--- config.mk ---
export PLATFORM = ihp-sg13g2
export DESIGN_NAME = compressor_tree_23x23
export DESIGN_NICKNAME = d
export VERILOG_FILES = /design/src/rtl/compressor_pkg.sv /design/src/rtl/full_adder.sv /design/src/rtl/compressor_tree_23x23.sv
export SDC_FILE = /design/constraint.sdc
export NUM_CORES = 1
export LEC_CHECK = 0
export BUFFER_PORTS_ARGS = -buffer_cell sg13g2_buf_2
export CAP_MARGIN = 20
export CORE_ASPECT_RATIO = 0.8
export CORE_MARGIN = 20
export CORE_UTILIZATION = 58
export DETAILED_ROUTE_END_ITERATION = 12
export PLACE_DENSITY = 0.79
export SLEW_MARGIN = 20
export SYNTH_ARGS = -nofsm -noshare
export SYNTH_HDL_FRONTEND = slang
export SYNTH_SLANG_ARGS = --single-unit
--- constraint.sdc ---
create_clock -name clk -period 9.7 [get_ports clk]
set_clock_uncertainty 0.15 [all_clocks]
set_input_delay 1.94 -clock clk [delete_from_list [all_inputs] [get_ports clk]]
set_output_delay 1.94 -clock clk [all_outputs]
set_load 0.005 [all_outputs]
--- src/rtl/compressor_pkg.sv ---
// Shared shape constants and types for the 23x23 bit-heap compressor.
package compressor_pkg;

  localparam int unsigned N_COLS = 23;
  localparam int unsigned COL_H  = 23;
  localparam int unsigned OUT_W  = 28;

  typedef logic [COL_H-1:0] col_t;
  typedef logic [OUT_W-1:0] sum_t;

endpackage

--- src/rtl/full_adder.sv ---
// 3:2 counter used as the basic cell of the reduction tree.
module full_adder (
  input  logic a,
  input  logic b,
  input  logic cin,
  output logic s,
  output logic cout
);

  assign s    = a ^ b ^ cin;
  assign cout = (a & b) | (a & cin) | (b & cin);

endmodule

--- src/rtl/compressor_tree_23x23.sv ---
// Registered bit-heap compressor: sum over k of popcount(src_k) * 2^k, one cycle latency.
module compressor_tree_23x23
  import compressor_pkg::*;
(
  input  logic             clk,
  input  logic             rst,
  input  logic [COL_H-1:0] src0,
  input  logic [COL_H-1:0] src1,
  input  logic [COL_H-1:0] src2,
  input  logic [COL_H-1:0] src3,
  input  logic [COL_H-1:0] src4,
  input  logic [COL_H-1:0] src5,
  input  logic [COL_H-1:0] src6,
  input  logic [COL_H-1:0] src7,
  input  logic [COL_H-1:0] src8,
  input  logic [COL_H-1:0] src9,
  input  logic [COL_H-1:0] src10,
  input  logic [COL_H-1:0] src11,
  input  logic [COL_H-1:0] src12,
  input  logic [COL_H-1:0] src13,
  input  logic [COL_H-1:0] src14,
  input  logic [COL_H-1:0] src15,
  input  logic [COL_H-1:0] src16,
  input  logic [COL_H-1:0] src17,
  input  logic [COL_H-1:0] src18,
  input  logic [COL_H-1:0] src19,
  input  logic [COL_H-1:0] src20,
  input  logic [COL_H-1:0] src21,
  input  logic [COL_H-1:0] src22,
  output logic             dst0,
  output logic             dst1,
  output logic             dst2,
  output logic             dst3,
  output logic             dst4,
  output logic             dst5,
  output logic             dst6,
  output logic             dst7,
  output logic             dst8,
  output logic             dst9,
  output logic             dst10,
  output logic             dst11,
  output logic             dst12,
  output logic             dst13,
  output logic             dst14,
  output logic             dst15,
  output logic             dst16,
  output logic             dst17,
  output logic             dst18,
  output logic             dst19,
  output logic             dst20,
  output logic             dst21,
  output logic             dst22,
  output logic             dst23,
  output logic             dst24,
  output logic             dst25,
  output logic             dst26,
  output logic             dst27
);

  localparam int unsigned NStages = COL_H - 1;

  col_t src [N_COLS];
  sum_t rows [COL_H];
  sum_t ps [NStages];
  sum_t pc [NStages];
  sum_t sum_d, sum_q;

  assign src[0]  = src0;
  assign src[1]  = src1;
  assign src[2]  = src2;
  assign src[3]  = src3;
  assign src[4]  = src4;
  assign src[5]  = src5;
  assign src[6]  = src6;
  assign src[7]  = src7;
  assign src[8]  = src8;
  assign src[9]  = src9;
  assign src[10] = src10;
  assign src[11] = src11;
  assign src[12] = src12;
  assign src[13] = src13;
  assign src[14] = src14;
  assign src[15] = src15;
  assign src[16] = src16;
  assign src[17] = src17;
  assign src[18] = src18;
  assign src[19] = src19;
  assign src[20] = src20;
  assign src[21] = src21;
  assign src[22] = src22;

  // Transpose the dot array: row r holds bit r of every column at its column weight.
  always_comb begin
    for (int r = 0; r < COL_H; r++) begin
      rows[r] = '0;
      for (int k = 0; k < N_COLS; k++) begin
        rows[r][k] = src[k][r];
      end
    end
  end

  // First two rows merge through a layer of half adders.
  assign ps[0] = rows[0] ^ rows[1];
  assign pc[0] = (rows[0] & rows[1]) << 1;

  // Each further row is folded into the redundant (sum, carry) pair by a row of full adders.
  // The carry out of the top column is always 0 because the total fits in OUT_W bits.
  for (genvar s = 1; s < NStages; s++) begin : g_stage
    logic [OUT_W-2:0] cy;
    for (genvar b = 0; b < OUT_W - 1; b++) begin : g_bit
      full_adder u_fa (
        .a    (ps[s-1][b]),
        .b    (pc[s-1][b]),
        .cin  (rows[s+1][b]),
        .s    (ps[s][b]),
        .cout (cy[b])
      );
    end
    assign ps[s][OUT_W-1] = ps[s-1][OUT_W-1] ^ pc[s-1][OUT_W-1] ^ rows[s+1][OUT_W-1];
    assign pc[s]          = {cy, 1'b0};
  end

  assign sum_d = ps[NStages-1] + pc[NStages-1];

  always_ff @(posedge clk) begin
    if (rst) begin
      sum_q <= '0;
    end else begin
      sum_q <= sum_d;
    end
  end

  assign dst0  = sum_q[0];
  assign dst1  = sum_q[1];
  assign dst2  = sum_q[2];
  assign dst3  = sum_q[3];
  assign dst4  = sum_q[4];
  assign dst5  = sum_q[5];
  assign dst6  = sum_q[6];
  assign dst7  = sum_q[7];
  assign dst8  = sum_q[8];
  assign dst9  = sum_q[9];
  assign dst10 = sum_q[10];
  assign dst11 = sum_q[11];
  assign dst12 = sum_q[12];
  assign dst13 = sum_q[13];
  assign dst14 = sum_q[14];
  assign dst15 = sum_q[15];
  assign dst16 = sum_q[16];
  assign dst17 = sum_q[17];
  assign dst18 = sum_q[18];
  assign dst19 = sum_q[19];
  assign dst20 = sum_q[20];
  assign dst21 = sum_q[21];
  assign dst22 = sum_q[22];
  assign dst23 = sum_q[23];
  assign dst24 = sum_q[24];
  assign dst25 = sum_q[25];
  assign dst26 = sum_q[26];
  assign dst27 = sum_q[27];

endmodule

--- ihp-sg13g2_excerpts/config.mk ---
# Excerpt of ihp-sg13g2/config.mk
# A value set with ?= is a default, which the design's own settings replace.
export DONT_USE_CELLS += \
sg13g2_lgcp_1 \
sg13g2_sighold \
sg13g2_slgcp_1 \
sg13g2_dfrbp_2
export MIN_ROUTING_LAYER    ?= Metal2
export MAX_ROUTING_LAYER    ?= Metal5
--- ihp-sg13g2_excerpts/tech.lef ---
# Excerpt of ihp-sg13g2/lef/sg13g2_tech.lef
LAYER Metal2
  TYPE ROUTING ;
  DIRECTION VERTICAL ;
  PITCH 0.48 ;
  WIDTH 0.20 ;
END Metal2
LAYER Metal3
  TYPE ROUTING ;
  DIRECTION HORIZONTAL ;
  PITCH 0.42 ;
  WIDTH 0.20 ;
END Metal3
LAYER Metal4
  TYPE ROUTING ;
  DIRECTION VERTICAL ;
  PITCH 0.48 ;
  WIDTH 0.20 ;
END Metal4
LAYER Metal5
  TYPE ROUTING ;
  DIRECTION HORIZONTAL ;
  PITCH 0.42 ;
  WIDTH 0.20 ;
END Metal5
# Excerpt of ihp-sg13g2/lef/sg13g2_stdcell.lef
SITE CoreSite
  CLASS CORE ;
  SIZE 0.48 BY 3.78 ;
END CoreSite
--- ihp-sg13g2_excerpts/setRC.tcl ---
# Excerpt of ihp-sg13g2/setRC.tcl
# kohm/um and pF/um, for estimates until the routed wires are extracted.
set_layer_rc -layer Metal2 -resistance 2.53519E-03 -capacitance 1.69121E-04
set_layer_rc -layer Metal3 -resistance 1.54329E-03 -capacitance 1.82832E-04
set_layer_rc -layer Metal4 -resistance 6.31424E-04 -capacitance 1.66454E-04
set_layer_rc -layer Metal5 -resistance 6.84051E-04 -capacitance 8.57431E-05
set_wire_rc -signal -resistance 2.07259E-03 -capacitance 1.73072E-04
set_wire_rc -clock -resistance 2.48603E-03 -capacitance 1.44812E-04
--- ihp-sg13g2_excerpts/cells.lib ---
/* Parts of the Liberty data used for synthesis and timing (excerpt, values as in the source). It
   holds, for a selection of cell families, the type with the most total area after synthesis (run
   1). Some cells of the worst setup path after layout (run 1) are included. Some of that path's
   arcs have their delay table, with only the index points near the path's slews and loads. Further
   tables are examples, with their first few index points only. Other cells, attributes and tables
   are omitted. */
/* ihp-sg13g2/lib/sg13g2_stdcell_typ_1p20V_25C.lib */
library (sg13g2_stdcell_typ_1p20V_25C) {
  delay_model : table_lookup;
  capacitive_load_unit (1,pf);
  leakage_power_unit : "1pW";
  time_unit : "1ns";
  voltage_unit : "1V";
  nom_temperature : 25;
  nom_voltage : 1.2;
  operating_conditions (sg13g2_stdcell_typ_1p20V_25C) {
    process : 1;
    temperature : 25;
    voltage : 1.2;
  }
  power_lut_template (POWER_7x7ds1) {
    variable_1 : input_transition_time;
    variable_2 : total_output_net_capacitance;
  }
  lu_table_template (TIMING_DELAY_7x7ds1) {
    variable_1 : input_net_transition;
    variable_2 : total_output_net_capacitance;
  }
  cell (sg13g2_a21oi_1) {
    area : 9.072;
    cell_leakage_power : 114.477;
    pin (Y) {
      direction : "output";
      function : "!((A1*A2)+B1)";
      max_capacitance : 0.3;
    }
    pin (A1) {
      direction : "input";
      capacitance : 0.00301392;
    }
    pin (A2) {
      direction : "input";
      capacitance : 0.00304949;
    }
    pin (B1) {
      direction : "input";
      capacitance : 0.00287829;
    }
  }
  cell (sg13g2_buf_1) {
    area : 7.2576;
    cell_leakage_power : 110.317;
    pin (X) {
      direction : "output";
      function : "A";
      max_capacitance : 0.3;
      timing () {
        related_pin : "A";
        timing_sense : positive_unate;
        timing_type : combinational;
        cell_rise (TIMING_DELAY_7x7ds1) {
          index_1 ("0.174, 0.3294");
          index_2 ("0.001, 0.0234, 0.039");
          values ( \
            "0.103788, 0.170779, 0.214343", \
            "0.132908, 0.202704, 0.246186" \
          );
        }
      }
    }
    pin (A) {
      direction : "input";
      capacitance : 0.00226339;
    }
  }
  cell (sg13g2_nand3_1) {
    area : 9.072;
    pin (Y) {
      direction : "output";
      function : "!(A*B*C)";
      max_capacitance : 0.3;
      timing () {
        related_pin : "B";
        timing_sense : negative_unate;
        timing_type : combinational;
        cell_fall (TIMING_DELAY_7x7ds1) {
          index_1 ("0.0186, 0.0966");
          index_2 ("0.001, 0.0234");
          values ( \
            "0.0533148, 0.188643", \
            "0.0793009, 0.223065" \
          );
        }
      }
    }
    pin (A) {
      direction : "input";
      capacitance : 0.00287977;
    }
    pin (B) {
      direction : "input";
      capacitance : 0.00300949;
    }
    pin (C) {
      direction : "input";
      capacitance : 0.00297917;
    }
  }
  cell (sg13g2_nor4_2) {
    area : 21.7728;
    pin (Y) {
      direction : "output";
      function : "!(A+B+C+D)";
      max_capacitance : 0.6;
      timing () {
        related_pin : "C";
        timing_sense : negative_unate;
        timing_type : combinational;
        cell_rise (TIMING_DELAY_7x7ds1) {
          index_1 ("0.0186, 0.0966, 0.174");
          index_2 ("0.001, 0.0468");
          values ( \
            "0.0914896, 0.366506", \
            "0.115165, 0.392629", \
            "0.13108, 0.416917" \
          );
        }
      }
    }
    pin (A) {
      direction : "input";
      capacitance : 0.00575888;
    }
    pin (B) {
      direction : "input";
      capacitance : 0.00571716;
    }
    pin (C) {
      direction : "input";
      capacitance : 0.00567206;
    }
    pin (D) {
      direction : "input";
      capacitance : 0.00553397;
    }
  }
  cell (sg13g2_o21ai_1) {
    area : 9.072;
    cell_leakage_power : 126.64;
    pin (Y) {
      direction : "output";
      function : "!((A1+A2)*B1)";
      max_capacitance : 0.3;
      timing () {
        related_pin : "A2";
        timing_sense : negative_unate;
        timing_type : combinational;
        cell_rise (TIMING_DELAY_7x7ds1) {
          index_1 ("0.0186, 0.0966");
          index_2 ("0.001, 0.0234");
          values ( \
            "0.0584838, 0.216364", \
            "0.0878974, 0.251992" \
          );
        }
      }
      internal_power () {
        related_pin : "B1";
        rise_power (POWER_7x7ds1) {
          index_1 ("0.0186, 0.0966, 0.174");
          index_2 ("0.001, 0.0234");
          values ( \
            "0.00172614, 0.00224959", \
            "0.00156982, 0.00200902", \
            "0.00172095, 0.00186158" \
          );
        }
      }
    }
    pin (A1) {
      direction : "input";
      capacitance : 0.00337155;
    }
    pin (A2) {
      direction : "input";
      capacitance : 0.0033406;
    }
    pin (B1) {
      direction : "input";
      capacitance : 0.00320963;
    }
  }
  cell (sg13g2_or4_1) {
    area : 14.5152;
    pin (X) {
      direction : "output";
      function : "(A+B+C+D)";
      max_capacitance : 0.3;
      timing () {
        related_pin : "A";
        timing_sense : positive_unate;
        timing_type : combinational;
        cell_fall (TIMING_DELAY_7x7ds1) {
          index_1 ("0.0186, 0.0966, 0.174");
          index_2 ("0.001, 0.0234, 0.039");
          values ( \
            "0.186325, 0.273292, 0.314355", \
            "0.21251, 0.299456, 0.341238", \
            "0.231399, 0.318971, 0.360401" \
          );
        }
      }
    }
    pin (A) {
      direction : "input";
      capacitance : 0.00258785;
    }
    pin (B) {
      direction : "input";
      capacitance : 0.00249715;
    }
    pin (C) {
      direction : "input";
      capacitance : 0.00246439;
    }
    pin (D) {
      direction : "input";
      capacitance : 0.00238229;
    }
  }
  cell (sg13g2_xnor2_1) {
    area : 14.5152;
    cell_leakage_power : 194.767;
    pin (Y) {
      direction : "output";
      function : "!(A^B)";
      max_capacitance : 0.3;
      internal_power () {
        related_pin : "B";
        rise_power (POWER_7x7ds1) {
          index_1 ("0.0186, 0.0966");
          index_2 ("0.001, 0.0234");
          values ( \
            "0.00795466, 0.0079216", \
            "0.00761747, 0.00777512" \
          );
        }
      }
    }
    pin (A) {
      direction : "input";
      capacitance : 0.00562179;
    }
    pin (B) {
      direction : "input";
      capacitance : 0.00508831;
    }
  }
}
# After elaboration in Yosys (flattened, before gate mapping)
# Cells that the tools add are included.
[totals] reg_bits=28 latch_bits=0 ramBits=0 rom_bits=0 inputBits=531 output_inout_bits=28 wordCells=3469 n_memories=0
[classes] addsub=1 mul=0 div_mod_pow=0 magnitude_cmp=0 eq_ne=0 n_shift=0 mux=0 bitwise=3467 n_reduce_logical=0
[ops] op="AND 1 bit" count=1487
[ops] op="bitwise XOR 1 bit" count=1045
[ops] op="bitwise OR 1 bit" count=924
[ops] op="adder 28 bit" count=1
[ops] op="AND 23 bit" count=1
[ops] op="bitwise XOR 23 bit" count=1
[ops] op="bitwise XOR 1 bit (both inputs constant)" count=4
[ops] op="AND 1 bit (both inputs constant)" count=3
[ops] op="AND 1 bit (first input constant)" count=1
[ops] op="bitwise XOR 1 bit (first input constant)" count=1

# Longest topological paths before layout
# Gate-level depths: netlist (run 1).
[logic_depth] word_depth=65 mapped_depth=69 mapped_depth_nobuf=45

# By module
# A second synthesis (run 1) with hierarchy kept.
[hier_totals] cells_unflattened=3212 area_unflattened_um2=34869.0
[by_module_without_submodules] mod="full_adder" instances=567 cells_per_inst=5 area_per_inst_um2=52.6 seq_area_each_um2=0.0
[by_module_without_submodules] mod="compressor_tree_23x23" instances=1 cells_per_inst=377 area_per_inst_um2=5034.8 seq_area_each_um2=1371.7

# Worst setup path before layout (run 1)
# No wires, ideal clock.
[synth_path] path_kind="input to register" startpoint="input port src1[1]" endpoint="register sum_q[26]" setup_ns=0.118 arrival_ns=9.198 slack_ns=0.234 cell_stages=61 n_path_buf=16 cell_sequence="and2_1 > buf_1 > xor2_1 > mux2_1 > o21ai_1 > buf_2 > and4_1 > buf_2 > nor4_1 > nor4_1 > and4_1 > buf_4 > or3_1 > buf_4 > buf_8 > a22oi_1 > nor3_2 > xnor2_1 > [25 not listed] > o21ai_1 > a21o_1 > buf_4 > nor2_1 > a21oi_2 > o21ai_1 > and4_1 > buf_4 > nor4_2 > nor3_2 > a21oi_1 > a221oi_1 > or4_1 > and4_1 > buf_8 > a21oi_2 > nor3_1 > nand2b_1"
[synth_between] elab_chain_len=65 word_cells_on_any_way=1725
[synth_lines] item="from (decl)" line_no="compressor_tree_23x23.sv:8" rtl="input logic [COL_H-1:0] src1,"
[synth_lines] item="bitwise XOR 23 bit / AND 23 bit (equally long branches)" line_no="compressor_tree_23x23.sv:103, compressor_tree_23x23.sv:104"
[synth_lines] item="AND 1 bit" line_no="full_adder.sv:11" rtl="assign cout = (a & b) | (a & cin) | (b & cin);"
[synth_lines] item="bitwise OR 1 bit (2 in a row)" line_no="full_adder.sv:11"
[synth_lines] item="AND 1 bit" line_no="full_adder.sv:11"
[synth_lines] item="bitwise OR 1 bit (2 in a row)" line_no="full_adder.sv:11"
[synth_lines] item="AND 1 bit" line_no="full_adder.sv:11"
[synth_lines] item="bitwise OR 1 bit (2 in a row)" line_no="full_adder.sv:11"
[synth_lines] item="AND 1 bit" line_no="full_adder.sv:11"
[synth_lines] item="[42 not listed]"
[synth_lines] item="bitwise OR 1 bit (2 in a row)" line_no="full_adder.sv:11"
[synth_lines] item="AND 1 bit" line_no="full_adder.sv:11"
[synth_lines] item="bitwise OR 1 bit (2 in a row)" line_no="full_adder.sv:11"
[synth_lines] item="AND 1 bit" line_no="full_adder.sv:11"
[synth_lines] item="bitwise OR 1 bit (2 in a row)" line_no="full_adder.sv:11"
[synth_lines] item="AND 1 bit" line_no="full_adder.sv:11"
[synth_lines] item="bitwise OR 1 bit (2 in a row)" line_no="full_adder.sv:11"
[synth_lines] item="adder 28 bit *" line_no="compressor_tree_23x23.sv:123" rtl="assign sum_d = ps[NStages-1] + pc[NStages-1];"
[synth_lines] item="to (signal assigned)" line_no="compressor_tree_23x23.sv:129" rtl="sum_q <= sum_d;"
[synth_lines] item="to (decl)" line_no="compressor_tree_23x23.sv:66" rtl="sum_t sum_d, sum_q;"
# Every way passes the cells marked *; elsewhere a longest branch is shown, timed or not.
# A chain may end at the register's enable or synchronous reset.

# Final worst setup path (run 1)
[layout_path] startpoint="input port src2[0]" endpoint="register sum_q[23]"
[layout_between] elab_chain_len=65 word_cells_on_any_way=1720
[layout_lines] item="from (decl)" line_no="compressor_tree_23x23.sv:9" rtl="input logic [COL_H-1:0] src2,"
[layout_lines] item="bitwise XOR 23 bit" line_no="compressor_tree_23x23.sv:103" rtl="assign ps[0] = rows[0] ^ rows[1];"
[layout_lines] item="AND 1 bit" line_no="full_adder.sv:11"
[layout_lines] item="bitwise OR 1 bit (2 in a row)" line_no="full_adder.sv:11"
[layout_lines] item="AND 1 bit" line_no="full_adder.sv:11"
[layout_lines] item="bitwise OR 1 bit (2 in a row)" line_no="full_adder.sv:11"
[layout_lines] item="AND 1 bit" line_no="full_adder.sv:11"
[layout_lines] item="bitwise OR 1 bit (2 in a row)" line_no="full_adder.sv:11"
[layout_lines] item="AND 1 bit" line_no="full_adder.sv:11"
[layout_lines] item="[42 not listed]"
[layout_lines] item="bitwise OR 1 bit (2 in a row)" line_no="full_adder.sv:11"
[layout_lines] item="AND 1 bit" line_no="full_adder.sv:11"
[layout_lines] item="bitwise OR 1 bit (2 in a row)" line_no="full_adder.sv:11"
[layout_lines] item="AND 1 bit" line_no="full_adder.sv:11"
[layout_lines] item="bitwise OR 1 bit (2 in a row)" line_no="full_adder.sv:11"
[layout_lines] item="AND 1 bit" line_no="full_adder.sv:11"
[layout_lines] item="bitwise OR 1 bit (2 in a row)" line_no="full_adder.sv:11"
[layout_lines] item="adder 28 bit *" line_no="compressor_tree_23x23.sv:123"
# Marks and branches as above.

# Cells and area after synthesis (run 1), for the excerpt's cell types
[synth_cells_by_type] cell_type="xnor2_1" count=609 area_um2=8839.8
[synth_cells_by_type] cell_type="o21ai_1" count=514 area_um2=4663.0
[synth_cells_by_type] cell_type="buf_1" count=578 area_um2=4194.9
[synth_cells_by_type] cell_type="a21oi_1" count=459 area_um2=4164.0
[synth_cells_by_type] cell_type="nand3_1" count=330 area_um2=2993.8
[synth_cells_by_type] cell_type="or4_1" count=51 area_um2=740.3
[synth_cells_by_type] cell_type="nor4_2" count=27 area_um2=587.9
[synth_cells_by_type] cell_type="other types (31)" count=3689 area_um2=38541.1
[synth_cells_by_type] cell_type="total" count=6257 area_um2=64724.7

# Slew, load and delay along the final worst setup path (run 1)
# Loads are pin plus wire capacitance. Wire resistance can move a delay away from a plain table lookup.
[layout_path_start] path_kind="input to register" input_arrival_ns=1.9400
[layout_path_arcs] cell_type="buf_16" pins="A->X" edges="fall->fall" input_wire_delay_ns=0.0003 in_slew_ns=0.0005 load_cap_pF=0.0246 arc_delay_ns=0.0587 out_arrival_ns=1.9989
[layout_path_arcs] cell_type="nand2_2" pins="B->Y" edges="fall->rise" input_wire_delay_ns=0.0002 in_slew_ns=0.0199 load_cap_pF=0.0071 arc_delay_ns=0.0338 out_arrival_ns=2.0329
[layout_path_arcs] cell_type="xor2_1" pins="A->X" edges="rise->rise" input_wire_delay_ns=0.0001 in_slew_ns=0.0273 load_cap_pF=0.0189 arc_delay_ns=0.1825 out_arrival_ns=2.2155
[layout_path_arcs] cell_type="buf_1" pins="A->X" edges="rise->rise" input_wire_delay_ns=0.0002 in_slew_ns=0.1778 load_cap_pF=0.0083 arc_delay_ns=0.1264 out_arrival_ns=2.3421
[layout_path_arcs] cell_type="mux2_1" pins="S->X" edges="rise->fall" input_wire_delay_ns=0.0001 in_slew_ns=0.0473 load_cap_pF=0.0118 arc_delay_ns=0.1827 out_arrival_ns=2.5250
[layout_path_arcs] cell_type="o21ai_1" pins="A2->Y" edges="fall->rise" input_wire_delay_ns=0.0001 in_slew_ns=0.0595 load_cap_pF=0.0181 arc_delay_ns=0.1968 out_arrival_ns=2.7219
[layout_path_arcs] cell_type="buf_1" pins="A->X" edges="rise->rise" input_wire_delay_ns=0.0003 in_slew_ns=0.2076 load_cap_pF=0.0060 arc_delay_ns=0.1253 out_arrival_ns=2.8475
[layout_path_arcs] cell_type="buf_2" pins="A->X" edges="rise->rise" input_wire_delay_ns=0.0001 in_slew_ns=0.0402 load_cap_pF=0.0346 arc_delay_ns=0.1177 out_arrival_ns=2.9652
[layout_path_arcs] cell_type="nand3_1" pins="B->Y" edges="rise->fall" input_wire_delay_ns=0.0008 in_slew_ns=0.0797 load_cap_pF=0.0148 arc_delay_ns=0.1608 out_arrival_ns=3.1268
[layout_path_arcs] cell_type="a21oi_2" pins="A2->Y" edges="fall->rise" input_wire_delay_ns=0.0004 in_slew_ns=0.1451 load_cap_pF=0.0186 arc_delay_ns=0.1452 out_arrival_ns=3.2723
[layout_path_arcs] cell_type="o21ai_1" pins="A1->Y" edges="rise->fall" input_wire_delay_ns=0.0005 in_slew_ns=0.1182 load_cap_pF=0.0147 arc_delay_ns=0.1432 out_arrival_ns=3.4160
[layout_path_arcs] cell_type="a22oi_1" pins="A1->Y" edges="fall->rise" input_wire_delay_ns=0.0002 in_slew_ns=0.1113 load_cap_pF=0.0113 arc_delay_ns=0.1487 out_arrival_ns=3.5649
[layout_path_arcs] cell_type="[35 not listed]"
[layout_path_arcs] cell_type="nor4_2" pins="D->Y" edges="rise->fall" input_wire_delay_ns=0.0002 in_slew_ns=0.1140 load_cap_pF=0.0036 arc_delay_ns=0.0547 out_arrival_ns=8.3150
[layout_path_arcs] cell_type="or4_1" pins="A->X" edges="fall->fall" input_wire_delay_ns=0.0000 in_slew_ns=0.0449 load_cap_pF=0.0226 arc_delay_ns=0.2786 out_arrival_ns=8.5936
[layout_path_arcs] cell_type="nor4_2" pins="C->Y" edges="fall->rise" input_wire_delay_ns=0.0004 in_slew_ns=0.1079 load_cap_pF=0.0164 arc_delay_ns=0.2108 out_arrival_ns=8.8048
[layout_path_arcs] cell_type="nor3_2" pins="C->Y" edges="rise->fall" input_wire_delay_ns=0.0003 in_slew_ns=0.1948 load_cap_pF=0.0120 arc_delay_ns=0.0818 out_arrival_ns=8.8869
[layout_path_arcs] cell_type="o21ai_1" pins="A2->Y" edges="fall->rise" input_wire_delay_ns=0.0001 in_slew_ns=0.0590 load_cap_pF=0.0058 arc_delay_ns=0.1080 out_arrival_ns=8.9950
[layout_path_arcs] cell_type="a221oi_1" pins="B2->Y" edges="rise->fall" input_wire_delay_ns=0.0001 in_slew_ns=0.0951 load_cap_pF=0.0099 arc_delay_ns=0.1201 out_arrival_ns=9.1152
[layout_path_arcs] cell_type="buf_1" pins="A->X" edges="fall->fall" input_wire_delay_ns=0.0001 in_slew_ns=0.1326 load_cap_pF=0.0067 arc_delay_ns=0.1094 out_arrival_ns=9.2247
[layout_path_arcs] cell_type="nor2_2" pins="A->Y" edges="fall->rise" input_wire_delay_ns=0.0001 in_slew_ns=0.0334 load_cap_pF=0.0144 arc_delay_ns=0.0844 out_arrival_ns=9.3092
[layout_path_arcs] cell_type="a221oi_1" pins="B2->Y" edges="rise->fall" input_wire_delay_ns=0.0001 in_slew_ns=0.0756 load_cap_pF=0.0037 arc_delay_ns=0.0841 out_arrival_ns=9.3933
[layout_path_arcs] cell_type="a221oi_1" pins="B2->Y" edges="fall->rise" input_wire_delay_ns=0.0000 in_slew_ns=0.1148 load_cap_pF=0.0079 arc_delay_ns=0.2038 out_arrival_ns=9.5972
[layout_path_arcs] cell_type="xor2_1" pins="A->X" edges="rise->rise" input_wire_delay_ns=0.0001 in_slew_ns=0.1664 load_cap_pF=0.0040 arc_delay_ns=0.1486 out_arrival_ns=9.7459
[layout_path_arcs] cell_type="nor2_1" pins="B->Y" edges="rise->fall" input_wire_delay_ns=0.0000 in_slew_ns=0.0716 load_cap_pF=0.0019 arc_delay_ns=0.0391 out_arrival_ns=9.7850
[layout_capture] arrival_ns=9.7850 t_required_ns=9.5635 slack_ns=-0.2215

==> impl_metrics.xml, run 1 <==
<?xml version="1.0" encoding="UTF-8"?>
<metrics>
  <group name="sta">
    <metric name="hold_viol" unit="">0</metric>
    <metric name="max_freq" unit="GHz">0.101</metric>
    <metric name="postLayoutSetupSlackWorst" unit="ps">-222</metric>
    <metric name="setup_viol" unit="">9</metric>
    <metric name="timing.setup.tns" unit="ps">-1490</metric>
    <metric name="max_slew_margin" unit="">0.832</metric>
    <metric name="fanout_violations" unit="">0</metric>
    <metric name="grt_setup_unrepaired" unit="">yes</metric>
    <metric name="worst_pin_slew" unit="ps">421</metric>
    <metric name="finalCritPeriodShare" unit="">1.02</metric>
    <metric name="slew_violations" unit="">0</metric>
    <metric name="post_layout_min_period" unit="ps">9920</metric>
  </group>
  <group name="setup_path">
    <metric name="critical_path.endpoint_type" unit="">flip-flop</metric>
    <metric name="timing.critical_path.from_type" unit="">primary input</metric>
    <metric name="cp_slowest_stage_delay" unit="ps">280</metric>
    <metric name="crit_slowest_cell" unit="">or4_1</metric>
    <metric name="criticalPathCategory" unit="">in -&gt; reg</metric>
    <metric name="worstPathRequired" unit="ps">9560</metric>
    <metric name="critical_path_peak_fanout" unit="">7</metric>
    <metric name="crit_top_cell" unit="">buf_1</metric>
    <metric name="cp.arrival" unit="ps">9790</metric>
  </group>
  <group name="global_routing">
    <metric name="antenna_found_initial" unit="">0</metric>
    <metric name="first_pass_grt_wire_length" unit="mm">233</metric>
    <metric name="grt_pass1_vias" unit="">39973</metric>
    <metric name="grt_start_max_net_pins" unit="">9</metric>
    <metric name="total_routing_usage_gr" unit="">0.129</metric>
    <metric name="grt_remaining_overflow" unit="">0</metric>
  </group>
  <group name="logic_synthesis">
    <metric name="ys_types" unit="">38</metric>
    <metric name="synthesis.area_per_instance" unit="um2">10.3</metric>
    <metric name="synth_top_flop_cell" unit="">dfrbpq_1</metric>
    <metric name="synth.ff_latch_count" unit="">28</metric>
    <metric name="seq_area_frac_synth" unit="">0.0212</metric>
    <metric name="mappedNetlistArea" unit="mm2">0.0647</metric>
    <metric name="ys.warnings.count" unit="">1</metric>
    <metric name="synthesis.instances" unit="">6257</metric>
  </group>
  <group name="floorplan">
    <metric name="nWellTaps" unit="">0</metric>
    <metric name="die_x" unit="um">414</metric>
    <metric name="floorplan.core_area" unit="mm2">0.110</metric>
    <metric name="fp.dieArea" unit="mm2">0.140</metric>
    <metric name="chipHeight" unit="um">339</metric>
    <metric name="pin_count" unit="">559</metric>
    <metric name="floorplan.initialDensity" unit="">0.589</metric>
    <metric name="std_cell_rows" unit="">78</metric>
  </group>
  <group name="cts">
    <metric name="reg_clk_slew_reported_paths" unit="ps">20</metric>
    <metric name="tritoncts_num_sinks" unit="">28</metric>
    <metric name="cts_buffers" unit="">5</metric>
    <metric name="maximum_clock_insertion_buffer_count" unit="">2</metric>
    <metric name="ctsHtreeMaxLevel" unit="">2</metric>
    <metric name="clock_tree_from_tritoncts" unit="">built</metric>
    <metric name="clockRootBuffer" unit="">buf_16</metric>
  </group>
  <group name="job">
    <metric name="cap_violations" unit="">0</metric>
  </group>
  <group name="outcome">
    <metric name="violations" unit="">setup timing</metric>
    <metric name="outcome" unit="">complete, but fails checks</metric>
  </group>
  <group name="detailed_routing">
    <metric name="ant_nets" unit="">0</metric>
    <metric name="drtIter0Drc" unit="">3193</metric>
    <metric name="drt-pass1-iter-count" unit="">5</metric>
    <metric name="total_length_of_routed_wires" unit="mm">154</metric>
    <metric name="detail_route.drc_violations" unit="">0</metric>
    <metric name="dr_total_vias" unit="">44319</metric>
    <metric name="routed_via_density" unit="">6.53</metric>
    <metric name="wl_per_cell" unit="um">22.7</metric>
  </group>
  <group name="layout">
    <metric name="biggestRegsByFlops" unit="">sum_q: 28 flops</metric>
    <metric name="fin_nets" unit="">7318</metric>
    <metric name="largest_reg_flops" unit="">28</metric>
    <metric name="area_growth_syn_to_layout" unit="%">8.80</metric>
    <metric name="antenna_cells" unit="">0</metric>
    <metric name="layout-drive-gt1-share" unit="">0.144</metric>
    <metric name="largest-register" unit="">sum_q</metric>
  </group>
  <group name="placed_design">
    <metric name="gpl.final_weighted_congestion" unit="">0.573</metric>
    <metric name="port-buffer-count" unit="">558</metric>
    <metric name="place.detailed.hpwl" unit="mm">127</metric>
  </group>
  <group name="min_path">
    <metric name="worstHoldPathCells" unit="">2</metric>
    <metric name="min-delay-path-class" unit="">in -&gt; reg</metric>
  </group>
</metrics>
through the flow:
step | utilization | setup WS (ps) | hold slack, ps | std cells | cell area [um2]
2_1_floorplan | - | 234 | 1950 | 6284 | 64900
3_3_place_gp | 0.596 | -234 | 1940 | 6384 | 65600
3_5_place_dp | 0.596 | -551 | 1940 | 6384 | 65600
4_1_cts | 0.608 | 2.48 | 1790 | 6489 | 66900
5_1_grt | 0.640 | -752 | 1790 | 6785 | 70400
6_report | 0.640 | -222 | 1800 | 6785 | 70400
critical path: cells and delay by family:
family                 cells  cell delay (ps)
multiplexers               1              180
XOR/XNOR                  10             1560
AND/OR/NAND/NOR           18             2220
AO/OA/AOI/OAI             16             2310
buffers and inverters     14             1530
worst paths after layout:
path | from | end | slack [ps]
setup / recovery | src2[0] | sum_q[23] | -220
hold / removal | rst | sum_q[27] | 1800
cell usage in the layout, fill, tap and decap left out, types with 28 or more instances in the layout:
master | netlist | layout
buf_2 | 193 | 695
buf_1 | 578 | 628
xnor2_1 | 609 | 609
o21ai_1 | 514 | 514
nand2_1 | 518 | 503
nor2_1 | 471 | 453
a21oi_1 | 459 | 408
nand3_1 | 330 | 330
inv_1 | 277 | 277
a21o_1 | 234 | 230
nor3_1 | 231 | 202
xor2_1 | 195 | 195
nand4_1 | 186 | 186
and2_1 | 138 | 132
mux2_1 | 127 | 127
a221oi_1 | 115 | 115
nor4_1 | 153 | 112
a22oi_1 | 107 | 107
nand2b_1 | 106 | 106
or2_1 | 105 | 102
and3_1 | 102 | 102
or3_1 | 98 | 97
and4_1 | 81 | 72
a21oi_2 | 18 | 69
nor4_2 | 27 | 68
nor2b_1 | 64 | 63
or4_1 | 51 | 51
nor3_2 | 12 | 41
dfrbpq_1 | 28 | 28
tiehi | 1 | 28
area by class of cell:
| cell class | count | area, um2 |
|---|---|---|
| Multi-Input combinational cell | 5091 | 55600 |
| Fill cell | 6194 | 39500 |
| Timing Repair Buffer | 1356 | 11500 |
| Inverter | 277 | 1510 |
| Sequential cell | 28 | 1370 |
| Clock buffer | 5 | 227 |
| Tie cell | 28 | 203 |
synthesized netlist by cell type (2+ instances only):
| library cell | number | area, um2 |
|---|---|---|
| mux2_1 | 127 | 2300 |
| inv_1 | 277 | 1510 |
| nor3_2 | 12 | 196 |
| dfrbpq_1 | 28 | 1370 |
| nand4_1 | 186 | 2020 |
| nor2_1 | 471 | 3420 |
| nand2_1 | 518 | 3760 |
| or4_1 | 51 | 740 |
| a21oi_2 | 18 | 261 |
| o21ai_1 | 514 | 4660 |
| nand2_2 | 2 | 21.8 |
| mux4_1 | 6 | 229 |
| nand3b_1 | 25 | 318 |
| nor3_1 | 231 | 2100 |
| or2_1 | 105 | 953 |
| nand2b_1 | 106 | 962 |
| or3_1 | 98 | 1240 |
| xnor2_1 | 609 | 8840 |
| and4_1 | 81 | 1180 |
| a22oi_1 | 107 | 1160 |
| and3_1 | 102 | 1300 |
| buf_2 | 193 | 1750 |
| and2_1 | 138 | 1250 |
| nor4_1 | 153 | 1670 |
| buf_8 | 15 | 354 |
| nor2b_1 | 64 | 581 |
| xor2_1 | 195 | 2830 |
| nand3_1 | 330 | 2990 |
| a21oi_1 | 459 | 4160 |
| a221oi_1 | 115 | 1670 |
| nor4_2 | 27 | 588 |
| nor2_2 | 5 | 54.4 |
| buf_1 | 578 | 4190 |
| buf_4 | 74 | 1070 |
| a21o_1 | 234 | 2970 |
cells by family after synthesis:
| kind of cell | count (synthesis) | share of synthesized area |
|---|---|---|
| and+or+nand+nor | 2706 | 0.392 |
| AOI/OAI and AO/OA | 1447 | 0.230 |
| buffers and inverters | 1137 | 0.137 |
| xor gates and xnor gates | 804 | 0.180 |
| muxes | 134 | 0.0394 |
| DFF | 28 | 0.0212 |
| other | 1 | 0.000112 |
routing by layer:
| layer | track usage | part of all wire | up-vias | wire length, um |
|---|---|---|---|---|
| Metal1 | - | - | 22532 | - |
| Metal2 | 0.338 | 0.52 | 19899 | 80700 |
| Metal3 | 0.181 | 0.38 | 1873 | 58600 |
| Metal4 | 0.0116 | 0.095 | 15 | 14700 |
| Metal5 | 0 | 0.00018 | - | 28 |
repair_timing:
item	4_1_cts	5_1_grt
setup endpoints to repair	8	15
gates resized for setup	33	244
hold buffers	0	0
hold endpoints to repair	0	0
pin swaps	90	366
setup buffers	100	318
Power of run 1 is left out: the tool's default activity adds up to more than one toggle a clock period on the data nets, which glitch-free logic cannot reach.
==> inputs of run 2 (changes only) <==
--- a/config.mk
+++ b/config.mk
@@ -11,7 +11,8 @@
 export CORE_MARGIN = 20
 export CORE_UTILIZATION = 58
 export DETAILED_ROUTE_END_ITERATION = 12
-export PLACE_DENSITY = 0.79
+export PLACE_DENSITY_LB_ADDON = 0.05
+export SKIP_CTS_REPAIR_TIMING = 1
 export SLEW_MARGIN = 20
 export SYNTH_ARGS = -nofsm -noshare
 export SYNTH_HDL_FRONTEND = slang
==> impl_metrics.xml, run 2 (same netlist as run 1, synthesis figures left out) <==
<?xml version="1.0" encoding="UTF-8"?>
<metrics>
  <group name="setup_path">
    <metric name="crit_top_cell" unit="">buf_1</metric>
    <metric name="critical_path.endpoint_type" unit="">flip-flop</metric>
    <metric name="timing.critical_path.from_type" unit="">primary input</metric>
    <metric name="worstPathRequired" unit="ps">9570</metric>
    <metric name="critical_path_peak_fanout" unit="">8</metric>
    <metric name="criticalPathCategory" unit="">in -&gt; reg</metric>
    <metric name="crit_slowest_cell" unit="">a221oi_1</metric>
    <metric name="cp.arrival" unit="ps">9650</metric>
    <metric name="cp_slowest_stage_delay" unit="ps">230</metric>
  </group>
  <group name="global_routing">
    <metric name="grt_pass1_vias" unit="">39755</metric>
    <metric name="total_routing_usage_gr" unit="">0.126</metric>
    <metric name="antenna_found_initial" unit="">0</metric>
    <metric name="first_pass_grt_wire_length" unit="mm">228</metric>
    <metric name="grt_start_max_net_pins" unit="">9</metric>
    <metric name="grt_remaining_overflow" unit="">0</metric>
  </group>
  <group name="cts">
    <metric name="cts_buffers" unit="">5</metric>
    <metric name="reg_clk_slew_reported_paths" unit="ps">20</metric>
    <metric name="ctsHtreeMaxLevel" unit="">2</metric>
    <metric name="clockRootBuffer" unit="">buf_16</metric>
    <metric name="tritoncts_num_sinks" unit="">28</metric>
    <metric name="maximum_clock_insertion_buffer_count" unit="">2</metric>
    <metric name="clock_tree_from_tritoncts" unit="">built</metric>
  </group>
  <group name="detailed_routing">
    <metric name="routed_via_density" unit="">6.36</metric>
    <metric name="drt-pass1-iter-count" unit="">5</metric>
    <metric name="detail_route.drc_violations" unit="">0</metric>
    <metric name="ant_nets" unit="">0</metric>
    <metric name="wl_metal4" unit="mm">9.01</metric>
    <metric name="dr_total_vias" unit="">42735</metric>
    <metric name="detailroute.wirelength.metal3" unit="mm">58.1</metric>
    <metric name="metal2_wirelength" unit="mm">80.1</metric>
    <metric name="wl_per_cell" unit="um">21.9</metric>
    <metric name="total_length_of_routed_wires" unit="mm">147</metric>
    <metric name="drtIter0Drc" unit="">2436</metric>
  </group>
  <group name="floorplan">
    <metric name="fp.dieArea" unit="mm2">0.140</metric>
    <metric name="std_cell_rows" unit="">78</metric>
    <metric name="die_x" unit="um">414</metric>
    <metric name="floorplan.initialDensity" unit="">0.589</metric>
    <metric name="floorplan.core_area" unit="mm2">0.110</metric>
    <metric name="chipHeight" unit="um">339</metric>
    <metric name="nWellTaps" unit="">0</metric>
    <metric name="pin_count" unit="">559</metric>
  </group>
  <group name="min_path">
    <metric name="source_of_the_worst_hold_timing_path" unit="">rst</metric>
    <metric name="worstHoldPathCells" unit="">2</metric>
    <metric name="worstHoldEndpoint" unit="">sum_q[25]</metric>
    <metric name="min-delay-path-class" unit="">in -&gt; reg</metric>
  </group>
  <group name="sta">
    <metric name="grt_setup_unrepaired" unit="">yes</metric>
    <metric name="fanout_violations" unit="">0</metric>
    <metric name="post_layout_min_period" unit="ps">9780</metric>
    <metric name="postLayoutSetupSlackWorst" unit="ps">-82.9</metric>
    <metric name="hold_viol" unit="">0</metric>
    <metric name="slew_violations" unit="">0</metric>
    <metric name="max_slew_margin" unit="">0.861</metric>
    <metric name="worst_pin_slew" unit="ps">349</metric>
    <metric name="max_freq" unit="GHz">0.102</metric>
    <metric name="setup_viol" unit="">4</metric>
    <metric name="finalCritPeriodShare" unit="">1.01</metric>
  </group>
  <group name="layout">
    <metric name="regArea" unit="mm2">0.00137</metric>
    <metric name="fin_nets" unit="">7257</metric>
    <metric name="fin_util" unit="">0.630</metric>
    <metric name="filler_cell_count" unit="">6609</metric>
    <metric name="layout-drive-gt1-share" unit="">0.122</metric>
    <metric name="largest_reg_flops" unit="">28</metric>
    <metric name="antenna_cells" unit="">0</metric>
    <metric name="biggestRegsByFlops" unit="">sum_q: 28 flops</metric>
    <metric name="largest-register" unit="">sum_q</metric>
    <metric name="layout_common_cells" unit="">644 x buf_2, 621 x buf_1, 609 x xnor2_1</metric>
    <metric name="final_design_area_no_fill" unit="mm2">0.0692</metric>
    <metric name="area_growth_syn_to_layout" unit="%">6.96</metric>
    <metric name="multiInputGateArea" unit="mm2">0.0550</metric>
    <metric name="commonest_non_fill_non_tap_cell_in_the_layout" unit="">buf_2</metric>
  </group>
  <group name="placed_design">
    <metric name="gpl.final_weighted_congestion" unit="">0.556</metric>
    <metric name="placed_cell_area" unit="mm2">0.0665</metric>
    <metric name="place.detailed.hpwl" unit="mm">126</metric>
    <metric name="port-buffer-count" unit="">558</metric>
  </group>
  <group name="outcome">
    <metric name="violations" unit="">setup timing</metric>
    <metric name="outcome" unit="">complete, but fails checks</metric>
  </group>
  <group name="job">
    <metric name="cap_violations" unit="">0</metric>
  </group>
</metrics>
## run 2: changes by cell type in the layout (fill, tap and decap cells not counted), moves of 16 or more
cell,before,now
buf_2,695,644
nor3_2,41,25
nor3_1,202,218
nor4_2,68,49
a21oi_1,408,439
a21oi_2,69,38
nor4_1,112,131
## run 2: metal layers
layer | global-route usage | part of all wire
Metal2 | 0.330 | 0.54
Metal3 | 0.185 | 0.39
Metal4 | 0.00270 | 0.061
Metal5 | 0 | 0.00016
## run 2: how the worst max path moves through the flow
stage	start	to	slack, ps
after floorplan	src1[1]	sum_q[26]	230
after global placement	src3[0]	sum_q[26]	-110
after detailed placement	src2[0]	sum_q[23]	-380
after CTS	src2[0]	sum_q[23]	-260
after global routing	src2[1]	sum_q[23]	-710
final	src1[1]	sum_q[26]	-80
## run 2: final cells by class
class / count / area share
Multi-Input combinational cell: 5091 / 0.794
Timing Repair Buffer: 1295 / 0.158
Clock buffer: 5 / 0.00328
Tie cell: 28 / 0.00294
Sequential cell: 28 / 0.0198
Inverter: 277 / 0.0218
## run 2: worst max-delay path, delay by kind of cell
family,cells,cell delay (ps)
AND/OR/NAND/NOR,22,3010
AO/OA/AOI/OAI,15,2150
XOR/XNOR,4,640
buffers and inverters,9,1140
multiplexers,4,740
## run 2: metrics by stage
stage	TNS [ps]	setup WS [ps]	hold slack (ps)	cells
floorplan	0	234	1950	6284
global placement	-316	-110	1960	6494
detailed placement	-2290	-375	1970	6494
CTS	-1360	-259	1820	6499
global route	-6860	-706	1830	6724
finish	-214	-82.9	1830	6724
Power of run 2 is left out for the same reason.
==> inputs of run 3 (changes only) <==
--- a/config.mk
+++ b/config.mk
@@ -6,12 +6,12 @@
 export NUM_CORES = 1
 export LEC_CHECK = 0
 export BUFFER_PORTS_ARGS = -buffer_cell sg13g2_buf_2
-export CAP_MARGIN = 20
-export CORE_ASPECT_RATIO = 0.8
+export CORE_ASPECT_RATIO = 1.2
 export CORE_MARGIN = 20
 export CORE_UTILIZATION = 58
 export DETAILED_ROUTE_END_ITERATION = 12
 export PLACE_DENSITY_LB_ADDON = 0.05
+export RECOVER_POWER = 50
 export SKIP_CTS_REPAIR_TIMING = 1
 export SLEW_MARGIN = 20
 export SYNTH_ARGS = -nofsm -noshare
==> impl_metrics.xml, run 3 (same netlist as run 1, synthesis figures left out) <==
<?xml version="1.0" encoding="UTF-8"?>
<metrics>
  <group name="global_routing">
    <metric name="grtUsagemetal4" unit="">0.00134</metric>
    <metric name="grt_most_used_layer" unit="">Metal2</metric>
    <metric name="total_routing_usage_gr" unit="">0.125</metric>
    <metric name="grt_pass1_vias" unit="">37751</metric>
    <metric name="grt_remaining_overflow" unit="">0</metric>
    <metric name="antenna_found_initial" unit="">0</metric>
    <metric name="first_pass_grt_wire_length" unit="mm">223</metric>
    <metric name="grt_start_max_net_pins" unit="">9</metric>
    <metric name="grtUsagemetal2" unit="">0.295</metric>
    <metric name="globalRoutemetal3Util" unit="">0.210</metric>
  </group>
  <group name="cts">
    <metric name="cts_buffers" unit="">5</metric>
    <metric name="clock_tree_from_tritoncts" unit="">built</metric>
    <metric name="tritoncts_num_sinks" unit="">28</metric>
    <metric name="ctsHtreeMaxLevel" unit="">2</metric>
    <metric name="reg_clk_slew_reported_paths" unit="ps">20</metric>
    <metric name="maximum_clock_insertion_buffer_count" unit="">2</metric>
    <metric name="clockRootBuffer" unit="">buf_16</metric>
  </group>
  <group name="floorplan">
    <metric name="floorplan.initialDensity" unit="">0.585</metric>
    <metric name="std_cell_rows" unit="">96</metric>
    <metric name="nWellTaps" unit="">0</metric>
    <metric name="chipHeight" unit="um">406</metric>
    <metric name="pin_count" unit="">559</metric>
    <metric name="floorplan.core_area" unit="mm2">0.111</metric>
    <metric name="die_x" unit="um">345</metric>
    <metric name="fp.dieArea" unit="mm2">0.140</metric>
  </group>
  <group name="layout">
    <metric name="antenna_cells" unit="">0</metric>
    <metric name="layout_common_cells" unit="">681 x buf_2, 678 x buf_1, 609 x xnor2_1</metric>
    <metric name="layout-drive-gt1-share" unit="">0.138</metric>
    <metric name="fin_nets" unit="">7347</metric>
    <metric name="layout.cells.non_filler" unit="">6814</metric>
    <metric name="filler_cell_count" unit="">6608</metric>
    <metric name="largest-register" unit="">sum_q</metric>
    <metric name="area_growth_syn_to_layout" unit="%">8.75</metric>
    <metric name="biggestRegsByFlops" unit="">sum_q: 28 flops</metric>
    <metric name="multiInputGateArea" unit="mm2">0.0555</metric>
    <metric name="regArea" unit="mm2">0.00137</metric>
    <metric name="commonest_non_fill_non_tap_cell_in_the_layout" unit="">buf_2</metric>
    <metric name="largest_reg_flops" unit="">28</metric>
  </group>
  <group name="setup_path">
    <metric name="timing.critical_path.from_type" unit="">primary input</metric>
    <metric name="cp.arrival" unit="ps">9520</metric>
    <metric name="cp_slowest_stage_delay" unit="ps">260</metric>
    <metric name="crit_slowest_cell" unit="">or4_1</metric>
    <metric name="criticalPathCategory" unit="">in -&gt; reg</metric>
    <metric name="worstPathRequired" unit="ps">9560</metric>
    <metric name="timing.critical_path.from" unit="">src2[1]</metric>
    <metric name="endpoint" unit="">sum_q[27]</metric>
    <metric name="critical_path.endpoint_type" unit="">flip-flop</metric>
    <metric name="critical_path_peak_fanout" unit="">8</metric>
    <metric name="crit_top_cell" unit="">buf_2</metric>
  </group>
  <group name="sta">
    <metric name="setup_viol" unit="">0</metric>
    <metric name="slew_violations" unit="">0</metric>
    <metric name="post_layout_min_period" unit="ps">9660</metric>
    <metric name="hold_viol" unit="">0</metric>
    <metric name="max_freq" unit="GHz">0.103</metric>
    <metric name="fanout_violations" unit="">0</metric>
    <metric name="worst_pin_slew" unit="ps">362</metric>
    <metric name="finalCritPeriodShare" unit="">0.996</metric>
    <metric name="grt_setup_unrepaired" unit="">yes</metric>
    <metric name="max_slew_margin" unit="">0.856</metric>
  </group>
  <group name="job">
    <metric name="cap_violations" unit="">0</metric>
  </group>
  <group name="placed_design">
    <metric name="gpl.final_weighted_congestion" unit="">0.608</metric>
    <metric name="place.detailed.hpwl" unit="mm">125</metric>
    <metric name="port-buffer-count" unit="">558</metric>
    <metric name="placed_cells" unit="">6451</metric>
  </group>
  <group name="detailed_routing">
    <metric name="detail_route.drc_violations" unit="">0</metric>
    <metric name="dr_total_vias" unit="">42152</metric>
    <metric name="routed_via_density" unit="">6.19</metric>
    <metric name="drt-pass1-iter-count" unit="">5</metric>
    <metric name="metal2_wirelength" unit="mm">75.5</metric>
    <metric name="detailroute.wirelength.metal3" unit="mm">66.9</metric>
    <metric name="wl_per_cell" unit="um">21.7</metric>
    <metric name="total_length_of_routed_wires" unit="mm">148</metric>
    <metric name="wl_metal4" unit="mm">5.16</metric>
    <metric name="ant_nets" unit="">0</metric>
    <metric name="drtIter0Drc" unit="">2538</metric>
  </group>
  <group name="outcome">
    <metric name="outcome" unit="">finished, final reports clean</metric>
  </group>
  <group name="min_path">
    <metric name="min-delay-path-class" unit="">in -&gt; reg</metric>
  </group>
</metrics>
## run 3: cell count changes in the layout (fill, tap and decap cells not counted), moves of 19 or more
| cell | change |
|---|---|
| a21oi_1 | -32 |
| buf_1 | +57 |
| nor4_1 | -19 |
| nor4_2 | +19 |
| a21oi_2 | +32 |
| buf_2 | +37 |
## run 3: area by class of cell
| cell class | instances | share of cell area |
|---|---|---|
| Clock buffer | 5 | 0.00322 |
| Inverter | 277 | 0.0214 |
| Multi-Input combinational cell | 5091 | 0.788 |
| Sequential cell | 28 | 0.0195 |
| Tie cell | 28 | 0.00289 |
| Timing Repair Buffer | 1385 | 0.165 |
## run 3: how the worst min path moves through the flow
stage / from / slack (ps) / depth (start not counted) / to
6_report: rst / 1840 / 2 / sum_q[25]
5_1_grt: rst / 1850 / 2 / sum_q[25]
4_1_cts: rst / 1840 / 2 / sum_q[25]
3_5_place_dp: rst / 1980 / 2 / sum_q[25]
3_3_place_gp: rst / 1980 / 2 / sum_q[25]
2_1_floorplan: sum_q[0] / 1950 / 0 / dst0
## run 3: per-stage QoR
step	util	setup TNS (ps)	setup slack (ps)	area, um2	hold WS [ps]
detailed placement	0.598	-2630	-442	66200	1980
floorplan	-	0	234	64900	1950
global placement	0.598	-705	-206	66200	1980
global route	0.636	-4360	-582	70400	1850
CTS	0.600	-1810	-340	66400	1840
finish	0.636	0	35.0	70400	1840
## run 3: worst max-delay path: cells and delay by family
family                 cells  cell delay [ps]
buffers and inverters     12             1330
AND/OR/NAND/NOR           25             3510
multiplexers               3              500
XOR/XNOR                   3              500
AO/OA/AOI/OAI             13             1730
## run 3: metal layers
| metal | up-vias | part of all wire |
|---|---|---|
| Metal3 | 1064 | 0.45 |
| Metal5 | - | 0.0011 |
| Metal2 | 18503 | 0.51 |
| Metal1 | 22579 | - |
| Metal4 | 6 | 0.035 |
Power of run 3 is left out for the same reason.
